==> config.mk <==
export PLATFORM = ihp-sg13g2
export DESIGN_NAME = led_frame_sequencer
export DESIGN_NICKNAME = d
export VERILOG_FILES = /design/src/rtl/led_frame_sequencer.sv
export SDC_FILE = /design/constraint.sdc
export NUM_CORES = 1
export LEC_CHECK = 0
export ABC_AREA = 0
export BUFFER_PORTS_ARGS = -buffer_cell sg13g2_buf_2
export CAP_MARGIN = 5
export CELL_PAD_IN_SITES_DETAIL_PLACEMENT = 0
export CELL_PAD_IN_SITES_GLOBAL_PLACEMENT = 1
export CORE_ASPECT_RATIO = 2
export CORE_UTILIZATION = 25
export DETAILED_ROUTE_END_ITERATION = 10
export GPL_TIMING_DRIVEN = 0
export PLACE_DENSITY_LB_ADDON = 0.05
export SKIP_LAST_GASP = 1
export SLEW_MARGIN = 20
export SYNTH_ARGS = -nofsm -noshare
export SYNTH_HDL_FRONTEND = slang
export SYNTH_SLANG_ARGS = --single-unit
==> constraint.sdc <==
create_clock -name clk -period 1.6 [get_ports clk]
set_input_delay 0.08 -clock clk [delete_from_list [all_inputs] [get_ports clk]]
set_output_delay 0.08 -clock clk [all_outputs]
set_load 0.02 [all_outputs]
==> src/rtl/led_frame_sequencer.sv <==
// Sequences the 120-bit LED shift register and drives the one-wire LED data line.
// Define LED_AUTO_REFRESH_EN to restart frames automatically after each latch interval.
module led_frame_sequencer #(
  parameter int BIT_CYC   = 125,
  parameter int T0H_CYC   = 40,
  parameter int T1H_CYC   = 80,
  parameter int RESET_CYC = 5000
) (
  input  logic       clk,
  input  logic       reset,
  input  logic       Start,
  input  logic [2:0] NumLEDs,
  input  logic       CurrentBit,
  output logic       LoadRegister,
  output logic       RotateRegisterLeft,
  output logic       DataOut,
  output logic       Busy,
  output logic       FrameDone,
  output logic [1:0] dbg_state_o
);

  localparam int PW = $clog2(BIT_CYC);
  localparam logic [PW-1:0] PHASE_LAST = PW'(BIT_CYC - 1);
  localparam logic [PW-1:0] T0H       = PW'(T0H_CYC);
  localparam logic [PW-1:0] T1H       = PW'(T1H_CYC);
  localparam logic [15:0]   LATCH_LAST = 16'(RESET_CYC - 1);

  typedef enum logic [1:0] {
    IDLE  = 2'd0,
    LOAD  = 2'd1,
    SEND  = 2'd2,
    LATCH = 2'd3
  } state_t;

  state_t        state_q, state_d;
  logic [2:0]    count_q, count_d;
  logic [6:0]    bit_idx_q, bit_idx_d;
  logic [PW-1:0] phase_q, phase_d;
  logic [15:0]   latch_q, latch_d;
  logic          bit_val_q, bit_val_d;
  logic          dout_q, dout_d;

  logic          cur_bit;
  logic [PW-1:0] high_cyc;
  logic [2:0]    count_norm;
  logic [6:0]    last_idx;
  logic          bit_end, frame_end, latch_end;

  // Out-of-range module counts fall back to a single module.
  assign count_norm = (NumLEDs >= 3'd1 && NumLEDs <= 3'd5) ? NumLEDs : 3'd1;
  assign last_idx   = 7'(count_q) * 7'd24 - 7'd1;

  // CurrentBit is only trusted at phase 0; the held copy covers the rest of the bit.
  assign cur_bit   = (phase_q == '0) ? CurrentBit : bit_val_q;
  assign high_cyc  = cur_bit ? T1H : T0H;
  assign bit_end   = (state_q == SEND) && (phase_q == PHASE_LAST);
  assign frame_end = bit_end && (bit_idx_q == last_idx);
  assign latch_end = (state_q == LATCH) && (latch_q == LATCH_LAST);

  always_ff @(posedge clk or negedge reset) begin
    if (!reset) begin
      state_q   <= IDLE;
      count_q   <= 3'd1;
      bit_idx_q <= '0;
      phase_q   <= '0;
      latch_q   <= '0;
      bit_val_q <= 1'b0;
      dout_q    <= 1'b0;
    end else begin
      state_q   <= state_d;
      count_q   <= count_d;
      bit_idx_q <= bit_idx_d;
      phase_q   <= phase_d;
      latch_q   <= latch_d;
      bit_val_q <= bit_val_d;
      dout_q    <= dout_d;
    end
  end

  always_comb begin
    state_d   = state_q;
    count_d   = count_q;
    bit_idx_d = bit_idx_q;
    phase_d   = phase_q;
    latch_d   = latch_q;
    bit_val_d = bit_val_q;
    dout_d    = 1'b0;
    unique case (state_q)
      IDLE: begin
        if (Start) state_d = LOAD;
      end
      LOAD: begin
        bit_idx_d = '0;
        phase_d   = '0;
        latch_d   = '0;
        state_d   = SEND;
      end
      SEND: begin
        bit_val_d = cur_bit;
        dout_d    = (phase_q < high_cyc);
        if (bit_end) begin
          phase_d   = '0;
          bit_idx_d = bit_idx_q + 7'd1;
          if (frame_end) state_d = LATCH;
        end else begin
          phase_d = phase_q + PW'(1);
        end
      end
      LATCH: begin
        if (latch_end) begin
          latch_d = '0;
`ifdef LED_AUTO_REFRESH_EN
          state_d = LOAD;
`else
          state_d = IDLE;
`endif
        end else begin
          latch_d = latch_q + 16'd1;
        end
      end
      default: state_d = IDLE;
    endcase
    // The module count is sampled only on entry to LOAD and held for the frame.
    if (state_d == LOAD && state_q != LOAD) count_d = count_norm;
  end

  always_comb begin
    LoadRegister       = (state_q == LOAD);
    RotateRegisterLeft = bit_end;
    Busy               = (state_q != IDLE);
    FrameDone          = latch_end;
    DataOut            = dout_q;
    dbg_state_o        = state_q;
  end

endmodule

# Yosys cells after proc, flatten, opt, wreduce, memory -nomap -nowiden
# Index checks and enable logic that the tools add are counted.
# op_classes
n_addsub,4
mul,1
magnitude_cmp,3
eq_ne,9
mux,15
n_reduce_logical,11
# ops
op,count
one-hot mux 16 bit (2 select lines),1
one-hot mux 7 bit (2 select lines),2
two-way mux 7 bit,3
"adder 16 x 1 -> 16 bit, second input constant",1
"equality test 16 x 13 -> 1 bit, second input constant",1
two-way mux 16 bit,1
"adder 7 x 1 -> 7 bit, second input constant",2
two-way mux 2 bit,4
one-hot mux 2 bit (4 select lines),1
equality test 7 bit,1
"equality test 7 bit, second input constant",1
zero test 7 bit,1
less-than comparator 7 bit,1
"subtractor 7 x 1 -> 7 bit, second input constant",1
nonzero test 2 bit,3
logical AND 1 bit,5
"equality test 2 x 1 -> 1 bit, second input constant",2
"equality test 2 bit, second input constant",2
"multiplier 3 x 2 -> 4 bit, second input constant",1
"greater-or-equal comparator 3 x 1 -> 1 bit, second input constant",1
"less-or-equal comparator 3 bit, second input constant",1
two-way mux 3 bit,1
zero test 2 bit,1
two-way mux 1 bit,2
3 further kinds,3
# totals
register_bits,37
in_bits,7

# Depth between registers and ports, before layout
# Gate-level depths: netlist of run 1.
# depth
depth_word,9
mapped_depth,6

# Least setup slack after synthesis of run 1
# Ideal clock, no wire load.
# synth_timing
path_kind,register to register
from,register phase_q[2]
to,register bit_idx_q[3]
setup_time_ns,0.127
t_arrival_ns,1.015
path_slack_ns,0.458
stages_incl_launch_ff,6
path_buffers,0
period_less_slack_ns,1.142
path_cell_list,dfrbpq_1 > nand4_1 > nor3_2 > and4_1 > xnor2_1 > nor2_1
# synth_via
elab_chain_cells,4
# synth_lines
item,line_no,rtl
from (decl),38,"logic [PW-1:0] phase_q, phase_d;"
from (signal assigned),73,phase_q <= phase_d;
equality test 7 bit,56,assign bit_end = (state_q == SEND) && (phase_q == PHASE_LAST);
logical AND 1 bit,56,
named net RotateRegisterLeft,15,"output logic RotateRegisterLeft,"
!= test 2 bit (no source line),n/a,
AND reduction 2 bit (no source line),n/a,
to (signal assigned),72,bit_idx_q <= bit_idx_d;
to (decl),37,"logic [6:0] bit_idx_q, bit_idx_d;"
# The timed path passes the listed nets, and every way through them passes these cells.
# A chain may end at the register's enable or synchronous reset.

# Worst setup path in the final report of run 1
# layout_timing
from,register latch_q[0]
to,register latch_q[14]
# layout_via
elab_chain_cells,4
word_cells_on_any_way,5
# layout_lines
item,line_no,rtl
from (decl),39,"logic [15:0] latch_q, latch_d;"
from (signal assigned),74,latch_q <= latch_d;
"parallel branches: the longest is 2 deep, another holds adder 16 x 1 -> 16 bit",n/a,
two-way mux 16 bit *,110,if (latch_end) begin
one-hot mux 16 bit (2 select lines) *,88,unique case (state_q)
# Every way passes the cells marked *.

==> reports/metrics.csv, run 1 <==
metric;value;unit
Top Ports;14;
fin nets;288;
NetSw;0.299;mW
top cells by count, synth;dfrbpq_1 (37), nor2_1 (26), nand2_1 (25);
Worst-Skew Late Latency;0.18;ns
Die Y-Extent;210;um
fraction of layout cells with a size suffix above 1;11.0;%
Critical Path Fanout Max;6;
# diodes;0;
TritonCTS Buffers;9;
Post-DP HPWL;6.49;mm
initial antenna violation count;0;
I/O Buffers;13;
Setup Total Neg Slack;0;ns
clock buffer depth;2;
Mapped Cells;244;
total track usage;4.84;%
Worst EP required;1.66;ns
Synthesis Warnings;1;
Startpoint Class;flop;
Layout area overhead;11.6;%
number of clock sinks;37;
Hold Crit Class;in -> reg;
die width;123;um
Setup-failing EPs final;0;
max-fanout violation count;0;
Yosys reg bits;37;
Int Power;1.67;mW
Avg Inst Size Synth;15.7;sq um
switching share of power;15.2;%
Leak Pwr;664;nW
Fmax achieved;709;MHz
Tcrit/Tclk final;88.1;%
outcome;finished, final reports clean;
Post-Syn Area;3830;sq um
clk_skew;0.00449;ns
RSZ-0062 raised after global routing;no;
fill count;1043;
worst setup path class;reg -> reg;
post-synthesis cell type count;29;
Placeable Area;14800;sq um
crit path capture type;flop;
first-pass GRT wire length;13.1;mm
Synth top area share;47.3;%
Slew HR;86.9;%
Clock Power Share;35.4;%
sequential area share after synthesis;47.3;%
CTS tree;built;
minimum clock period;1.41;ns
Area contributors post-synth;dfrbpq_1 (47%), nor2_1 (4.9%), nand2_1 (4.7%);
Initial DRC Count;58;
worst-margin pin slew;0.328;ns
total number of vias;1769;
VDD IR max;2.36;mV
top_reg_cell synth;dfrbpq_1;
Tot Pwr;1.97;mW
Synth area leader;dfrbpq_1;
root buf cell;buf_8;
CTS clock-pin slew for the worst setup and hold paths;0.03;ns
vias in the first global route;1797;
most common cell in the synthesized netlist;dfrbpq_1;
Max-Cap Viols;0;
final hold vios;0;
largest net degree at the start of global routing;9;
Seq pwr share;63.1;%
DRC;0;
DR WL/cell;30.2;um
Metal4 WL;20;um
WL Metal3;3.13;mm
Mapped Nets;251;
PD cells;460;nW/um^2
Tapcells;0;
num rows;45;
final hold slack;0.0939;ns
CP Data Arrival Time;1.47;ns
wire length on Metal2;5.37;mm
antenna viol nets, final;0;
gpl congestion;0.452;
gr ovfl total;0;
CTS Hold Buffers Added;0;
final WL;8.52;mm
die footprint;25700;sq um
H-tree depth;3;
vias per cell;6.27;
Pre-antenna DRT Iters;4;
Comb power frac;1.5;%
Starting Density;25.9;%
Pins Over Slew Limit;0;
==> power groups by stage <==
stage	logic, mW	registers [mW]	clock network, mW
detailed placement	0.0307	1.25	0
global route	0.0333	1.24	0.756
finish	0.0292	1.24	0.698
CTS	0.0307	1.24	0.716
global placement	0.0259	1.25	0
floorplan	0.00457	1.25	0
==> area by class of cell <==
class | instances | area [sq um] | area share, %
plain buffers | 6 | 72.6 | 1.70
multi-input cells | 188 | 1880 | 44.0
inverters | 13 | 70.8 | 1.65
repair buffers | 26 | 212 | 4.96
clock buffers | 9 | 212 | 4.96
clock inverters | 3 | 16.3 | 0.382
flip-flops and latches | 37 | 1810 | 42.4
==> worst paths after layout <==
check                                start     endpoint  slack (ns)  cells past startpoint
max in group asynchronous            reset   phase_q[0]        0.87                      3
worst max-delay path            latch_q[0]  latch_q[14]        0.19                      5
worst max register to register  latch_q[0]  latch_q[14]        0.19                      5
worst min register to register   bit_val_q    bit_val_q        0.33                      1
min in group asynchronous            reset   phase_q[4]        0.11                      1
worst min-delay path            NumLEDs[0]   count_q[0]        0.09                      3
==> sequential cells by signal, indices dropped and copies added (netlist names) <==
name and cells:
bit_idx_q 7, phase_q 7, bit_val_q 1, dbg_state_o 2
count_q 3, DataOut 1, latch_q 16
==> placed cells by master (no fill, tap or decap), types with 2 or more instances in the layout <==
cell type,count
a21o_1,7
nand2b_1,6
buf_1,15
nor4_1,5
mux2_1,8
nor3_1,6
xnor2_1,2
buf_2,13
a22oi_1,7
nand2_1,24
nand3_1,20
or3_1,4
a21oi_1,11
and2_1,5
nor2b_1,13
buf_8,9
mux2_2,2
o21ai_1,19
xor2_1,5
inv_1,16
nand3b_1,4
buf_4,4
dfrbpq_1,37
and4_1,3
nor2_1,26
nand4_1,5
==> through the flow <==
step	setup WS (ns)	cell area [sq um]	util (%)	std cells
after CTS	0.0968	4270	28.9	282
after floorplan	0.458	3830	-	244
after detailed placement	0.149	4040	27.3	269
final	0.190	4280	28.9	282
after global placement	0.137	3950	26.7	257
after global routing	0.0646	4280	28.9	282
==> worst max-delay path, stage by stage (launching register included) <==
cell and delay, ns:
dfrbpq_1 0.24, nand3_1 0.29, nor4_2 0.31, nand3_1 0.18, mux2_1 0.16, a21o_1 0.12
==> kinds of logic (layout without fill, tap and decap cells) <==
group                     after synthesis  in the layout  synth area share, %
muxes                                  10             10                 4.83
AOI/OAI and AO/OA                      45             45                 11.8
xor gates and xnor gates                7              7                 2.65
buffers and inverters                  19             57                 3.74
and+or+nand+nor                       126            126                 29.7
DFF                                    37             37                 47.3
==> metal layers <==
layer   share of wire (%)  global-route usage (%)  up-vias
Metal3                 37                    6.23        8
Metal1                  -                       -      958
Metal5                  0                       0        -
Metal2                 63                    14.2      803
Metal4               0.23                       0        0
==> repair_timing <==
action | 4_1_cts | 5_1_grt
pin swaps | 1 | 0
endpoints found under the setup margin | 1 | 1
setup buffers | 1 | 0
gates resized for setup | 0 | 1
(Power assumes the default switching activity.)
==> run 2: changes to the inputs <==
Settings changed: CTS_CLUSTER_SIZE set to 8, GPL_TIMING_DRIVEN 0 to not set.
==> run 2 against run 1 <==
Total power down 0.37%. Sequential power barely moved. First-iteration DRC count grew 78%.
==> reports/metrics.csv, run 2 (synthesis results as in run 1) <==
metric;value;unit;change
outcome;finished, final reports clean;;
clk_skew;0.00344;ns;-0.00105 ns
Top Ports;14;;unchanged
fill count;1044;;+0.096%
final setup margin;0.216;ns;+0.0258 ns
Post-DP HPWL;6.44;mm;-0.87%
antenna viol nets, final;0;;unchanged
wire length on Metal2;5.28;mm;-1.6%
Largest register FFs;16;;unchanged
gr ovfl total;0;;unchanged
clock buffer depth;2;;unchanged
Metal4 WL;128;um;+540%
fraction of layout cells with a size suffix above 1;10.1;%;-0.85 points
Top Registers;latch_q: 16 flops, bit_idx_q: 7 flops, phase_q: 7 flops;;
Fmax achieved;723;MHz;+1.9%
DR WL/cell;29.4;um;-2.7%
post-CTS resize count;0;;unchanged
Worst-Skew Late Latency;0.18;ns;about the same
placed cell count;272;;+1.1%
total number of vias;1826;;+3.2%
most frequent cells in the layout;dfrbpq_1 (37), nor2_1 (26), nand2_1 (25);;
first-pass GRT wire length;13.0;mm;-0.17%
WL Metal3;3.00;mm;-4.2%
worst-margin pin slew;0.366;ns;+0.0375 ns
Final Util;29.0;%;about the same
Leak Pwr;663;nW;-0.16%
die width;123;um;unchanged
commonest non-fill, non-tap cell in the layout;dfrbpq_1;;
Worst EP required;1.52;ns;-0.14 ns
Starting Density;25.9;%;unchanged
Tcrit/Tclk final;86.5;%;-1.6 points
I/O Buffers;13;;unchanged
Die Y-Extent;210;um;unchanged
fin cells;286;;+1.4%
Placeable Area;14800;sq um;unchanged
crit path capture type;primary output;;
gpl congestion;0.448;;-0.84%
H-tree depth;3;;unchanged
RSZ-0062 raised after global routing;no;;
Initial DRC Count;103;;+78%
minimum clock period;1.38;ns;-0.0258 ns
VDD IR max;2.18;mV;-8.0%
Critical Path Fanout Max;6;;unchanged
initial antenna violation count;0;;unchanged
max-fanout violation count;0;;unchanged
Tapcells;0;;unchanged
worst setup path class;reg -> out;;
Slew HR;85.4;%;-1.5 points
root buf cell;buf_8;;
Startpoint Class;flop;;
Max-Cap Viols;0;;unchanged
vias per cell;6.38;;+1.8%
Pre-antenna DRT Iters;4;;unchanged
# diodes;0;;unchanged
total track usage;4.83;%;-0.0077 points
CP Data Arrival Time;1.30;ns;-0.17 ns
num rows;45;;unchanged
largest net degree at the start of global routing;9;;unchanged
Setup Total Neg Slack;0;ns;unchanged
DRC;0;;unchanged
Tot Pwr;1.96;mW;-0.37%
number of clock sinks;37;;unchanged
PD cells;459;nW/um^2;-0.41%
CTS tree;built;;
Setup-failing EPs final;0;;unchanged
TritonCTS Buffers;9;;unchanged
final WL;8.41;mm;-1.3%
vias in the first global route;1811;;+0.78%
fin nets;292;;+1.4%
die footprint;25700;sq um;unchanged
Pins Over Slew Limit;0;;unchanged
Hold Crit Class;in -> async;;
Layout area overhead;11.6;%;about the same
Most flops, register;latch_q;;
final hold vios;0;;unchanged
Place WS;0.251;ns;+0.102 ns
CTS clock-pin slew for the worst setup and hold paths;0.03;ns;about the same
==> run 2: cell count changes in the layout (fill, tap and decap cells not counted), sizes merged <==
cell / previous run / this run
buf: 41 / 45
==> run 2: final cells by class <==
type | instances | area (sq um) | share of cell area, %
Multi-Input combinational cell | 188 | 1880 | 43.9
Sequential cell | 37 | 1810 | 42.4
Timing Repair Buffer | 36 | 290 | 6.79
Clock buffer | 9 | 212 | 4.96
Inverter | 13 | 70.8 | 1.65
Clock inverter | 3 | 16.3 | 0.382
==> run 2: worst max-delay path, stage by stage (launching register included) <==
cell and delay, ns:
dfrbpq_1 0.24, nand3_1 0.16, nor4_1 0.19, nand4_1 0.23
nor2_1 0.17, buf_2 0.14
==> run 2: final timing paths <==
| kind | from | end | slack [ns] | depth (start not counted) |
|---|---|---|---|---|
| setup / recovery | latch_q[8] | FrameDone | 0.22 | 5 |
| hold / removal | reset | latch_q[9] | 0.09 | 1 |
| hold reg to reg | count_q[0] | count_q[0] | 0.34 | 1 |
| setup reg to reg | phase_q[2] | bit_idx_q[6] | 0.25 | 5 |
| min in group clk | NumLEDs[0] | count_q[0] | 0.10 | 3 |
| max in group asynchronous | reset | phase_q[5] | 1.00 | 3 |
==> run 2: what timing repair did <==
action / 4_1_cts / 5_1_grt
setup buffers: 0 / 2
hold buffers: 0 / 0
endpoints found under the setup margin: 0 / 1
==> run 2: per-layer routing <==
metal,GRT usage (%),up-vias,share of wire [%]
Metal1,-,974,-
Metal2,14.3,835,63
Metal3,6.09,17,36
Metal4,0,0,1.5
Metal5,0,-,0
==> run 2: power breakdown <==
group	switching [mW]	internal [mW]
Sequential	0.000713	1.24
Combinational	0.0186	0.0102
Clock	0.272	0.418
Total	0.291	1.67
==> run 2: per-stage QoR <==
stage          instance area [sq um]  hold WS, ns
6_report                        4280       0.0860
2_1_floorplan                   3830        0.177
5_1_grt                         4280       0.0691
3_3_place_gp                    4040        0.275
4_1_cts                         4260       0.0763
3_5_place_dp                    4040        0.274
==> run 3: changes to the inputs <==
Settings changed: PLACE_DENSITY_LB_ADDON 0.05 to 0.1.
Clock period 1.6 ns to 1.45 ns, I/O delays scaled along.
==> run 3 against run 2 <==
Die area did not move. Setup slack worse by 0.069 ns. Core utilization grew 0.60 points. Routed wire length is 3.7% lower. Critical path depth is 1 higher. Cell area rose by 2.1%. Critical endpoint unchanged. Largest cell class unchanged. Largest power group unchanged.
==> reports/metrics.csv, run 3 (synthesis results as in run 1) <==
metric;value;unit;change
TritonCTS Buffers;9;;unchanged
CTS clock-pin slew for the worst setup and hold paths;0.03;ns;about the same
vias in the first global route;1930;;+6.6%
Comb power frac;1.5;%;about the same
gr ovfl total;0;;unchanged
final WL;8.10;mm;-3.7%
Pins Over Slew Limit;0;;unchanged
Initial DRC Count;87;;-16%
worst hold start;NumLEDs[0];;
Leak Pwr;657;nW;-0.90%
clock buffer depth;2;;unchanged
FF-to-FF End;latch_q[14];;
final hold slack;0.0976;ns;+0.0116 ns
Pre-antenna DRT Iters;4;;unchanged
Top Ports;14;;unchanged
initial antenna violation count;0;;unchanged
WL Metal3;2.81;mm;-6.4%
R2R Setup Slk;0.21;ns;-0.04 ns
final hold vios;0;;unchanged
total track usage;4.68;%;-0.15 points
# diodes;0;;unchanged
root buf cell;buf_8;;
Cells on Worst Hold Path;3;;
Seq pwr share;63.4;%;about the same
switching share of power;14.8;%;-0.063 points
Hold Path End;count_q[0];;
worst-margin pin slew;0.230;ns;-0.135 ns
Tot Pwr;2.16;mW;+10%
H-tree depth;3;;unchanged
CP Data Arrival Time;1.23;ns;-0.07 ns
gpl congestion;0.462;;+3.0%
num rows;45;;unchanged
commonest non-fill, non-tap cell in the layout;dfrbpq_1;;
first-pass GRT wire length;12.9;mm;-0.83%
Critical Path Fanout Max;6;;unchanged
Int Power;1.84;mW;+10%
fin nets;303;;+3.8%
fraction of layout cells with a size suffix above 1;11.4;%;+1.3 points
Top Registers;latch_q: 16 flops, bit_idx_q: 7 flops, phase_q: 7 flops;;
Placeable Area;14800;sq um;unchanged
VDD IR max;2.28;mV;+4.6%
reg2reg start;latch_q[4];;
max-fanout violation count;0;;unchanged
die footprint;25700;sq um;unchanged
Place WS;0.194;ns;-0.0574 ns
NetSw;0.320;mW;+9.8%
CTS Hold Buffers Added;0;;unchanged
Tapcells;0;;unchanged
Layout area overhead;14.0;%;
I/O Buffers;13;;unchanged
DRC;0;;unchanged
Tcrit/Tclk final;89.8;%;
Top Metal Used;Metal4;;
worst setup path class;reg -> out;;
Most flops, register;latch_q;;
Clock Power Share;35.2;%;about the same
Post-DP HPWL;6.29;mm;-2.2%
wire length on Metal2;5.25;mm;-0.61%
DR WL/cell;27.3;um;-7.3%
Hold Crit Class;in -> reg;;
Worst EP required;1.38;ns;-0.14 ns
placed cell count;282;;+3.7%
PD cells;495;nW/um^2;+8.0%
Starting Density;25.9;%;unchanged
CTS tree;built;;
total number of vias;1853;;+1.5%
outcome;finished, final reports clean;;
Final Util;29.6;%;+0.60 points
Startpoint Class;flop;;
vias per cell;6.24;;-2.3%
minimum clock period;1.30;ns;
final setup margin;0.147;ns;-0.0691 ns
number of clock sinks;37;;unchanged
Max-Cap Viols;0;;unchanged
Metal4 WL;41;um;-68%
Setup-failing EPs final;0;;unchanged
Worst-Skew Late Latency;0.18;ns;about the same
largest net degree at the start of global routing;9;;unchanged
clk_skew;0.00348;ns;+0.0000487 ns
antenna viol nets, final;0;;unchanged
Slew HR;90.8;%;+5.4 points
die width;123;um;unchanged
R2R cell count;5;;unchanged
most frequent cells in the layout;dfrbpq_1 (37), nor2_1 (26), buf_1 (26);;
fin cells;297;;+3.8%
Fmax achieved;768;MHz;
Largest register FFs;16;;unchanged
Die Y-Extent;210;um;unchanged
crit path capture type;primary output;;
[run 3: cell types whose count changed in the layout (fill, tap and decap cells not counted), sizes merged]
cell  before  now
buf       45   56
[run 3: cell type report]
cell class	count	area (sq um)
inverters	13	70.8
repair buffers	47	379
fillers	1050	10400
flip-flops and latches	37	1810
clock inverters	3	16.3
multi-input cells	188	1880
clock buffers	9	212
[run 3: power by group through the flow]
stage	Sequential (mW)	Combinational, mW	Clock [mW]
after floorplan	1.38	0.00504	0
after global placement	1.38	0.0326	0
after detailed placement	1.38	0.0324	0
after CTS	1.37	0.0328	0.776
after global routing	1.37	0.0359	0.808
final	1.37	0.0317	0.761
[run 3: stage by stage]
step / area [sq um] / TNS (ns)
2_1_floorplan: 3830 / 0
3_3_place_gp: 4120 / 0
3_5_place_dp: 4120 / 0
4_1_cts: 4340 / 0
5_1_grt: 4370 / -0.0102
6_report: 4370 / 0
[run 3: worst max path at each step]
stage	endpoint	start	slack (ns)	cells past startpoint
4_1_cts	FrameDone	latch_q[7]	0.0008	5
5_1_grt	FrameDone	latch_q[0]	-0.01	6
2_1_floorplan	bit_idx_q[3]	phase_q[2]	0.31	5
3_3_place_gp	latch_q[14]	latch_q[0]	0.21	5
3_5_place_dp	latch_q[7]	latch_q[7]	0.19	5
6_report	FrameDone	latch_q[0]	0.15	6
[run 3: worst max-delay path: stages (launching register included)]
cell      delay, ns
dfrbpq_1       0.24
nand3_1        0.22
nor2_1         0.12
nand4_1        0.13
buf_2          0.12
nor2_1         0.10
buf_2          0.13
[run 3: repair_timing]
item                       4_1_cts  5_1_grt
setup buffers                    0        3
hold endpoints to repair         0        0
resized for setup                0        0
setup endpoints to repair        0        1
[run 3: layer usage]
layer	global-route usage, %	vias up
Metal5	0	-
Metal4	0	0
Metal3	5.82	12
Metal1	-	993
Metal2	14.0	848
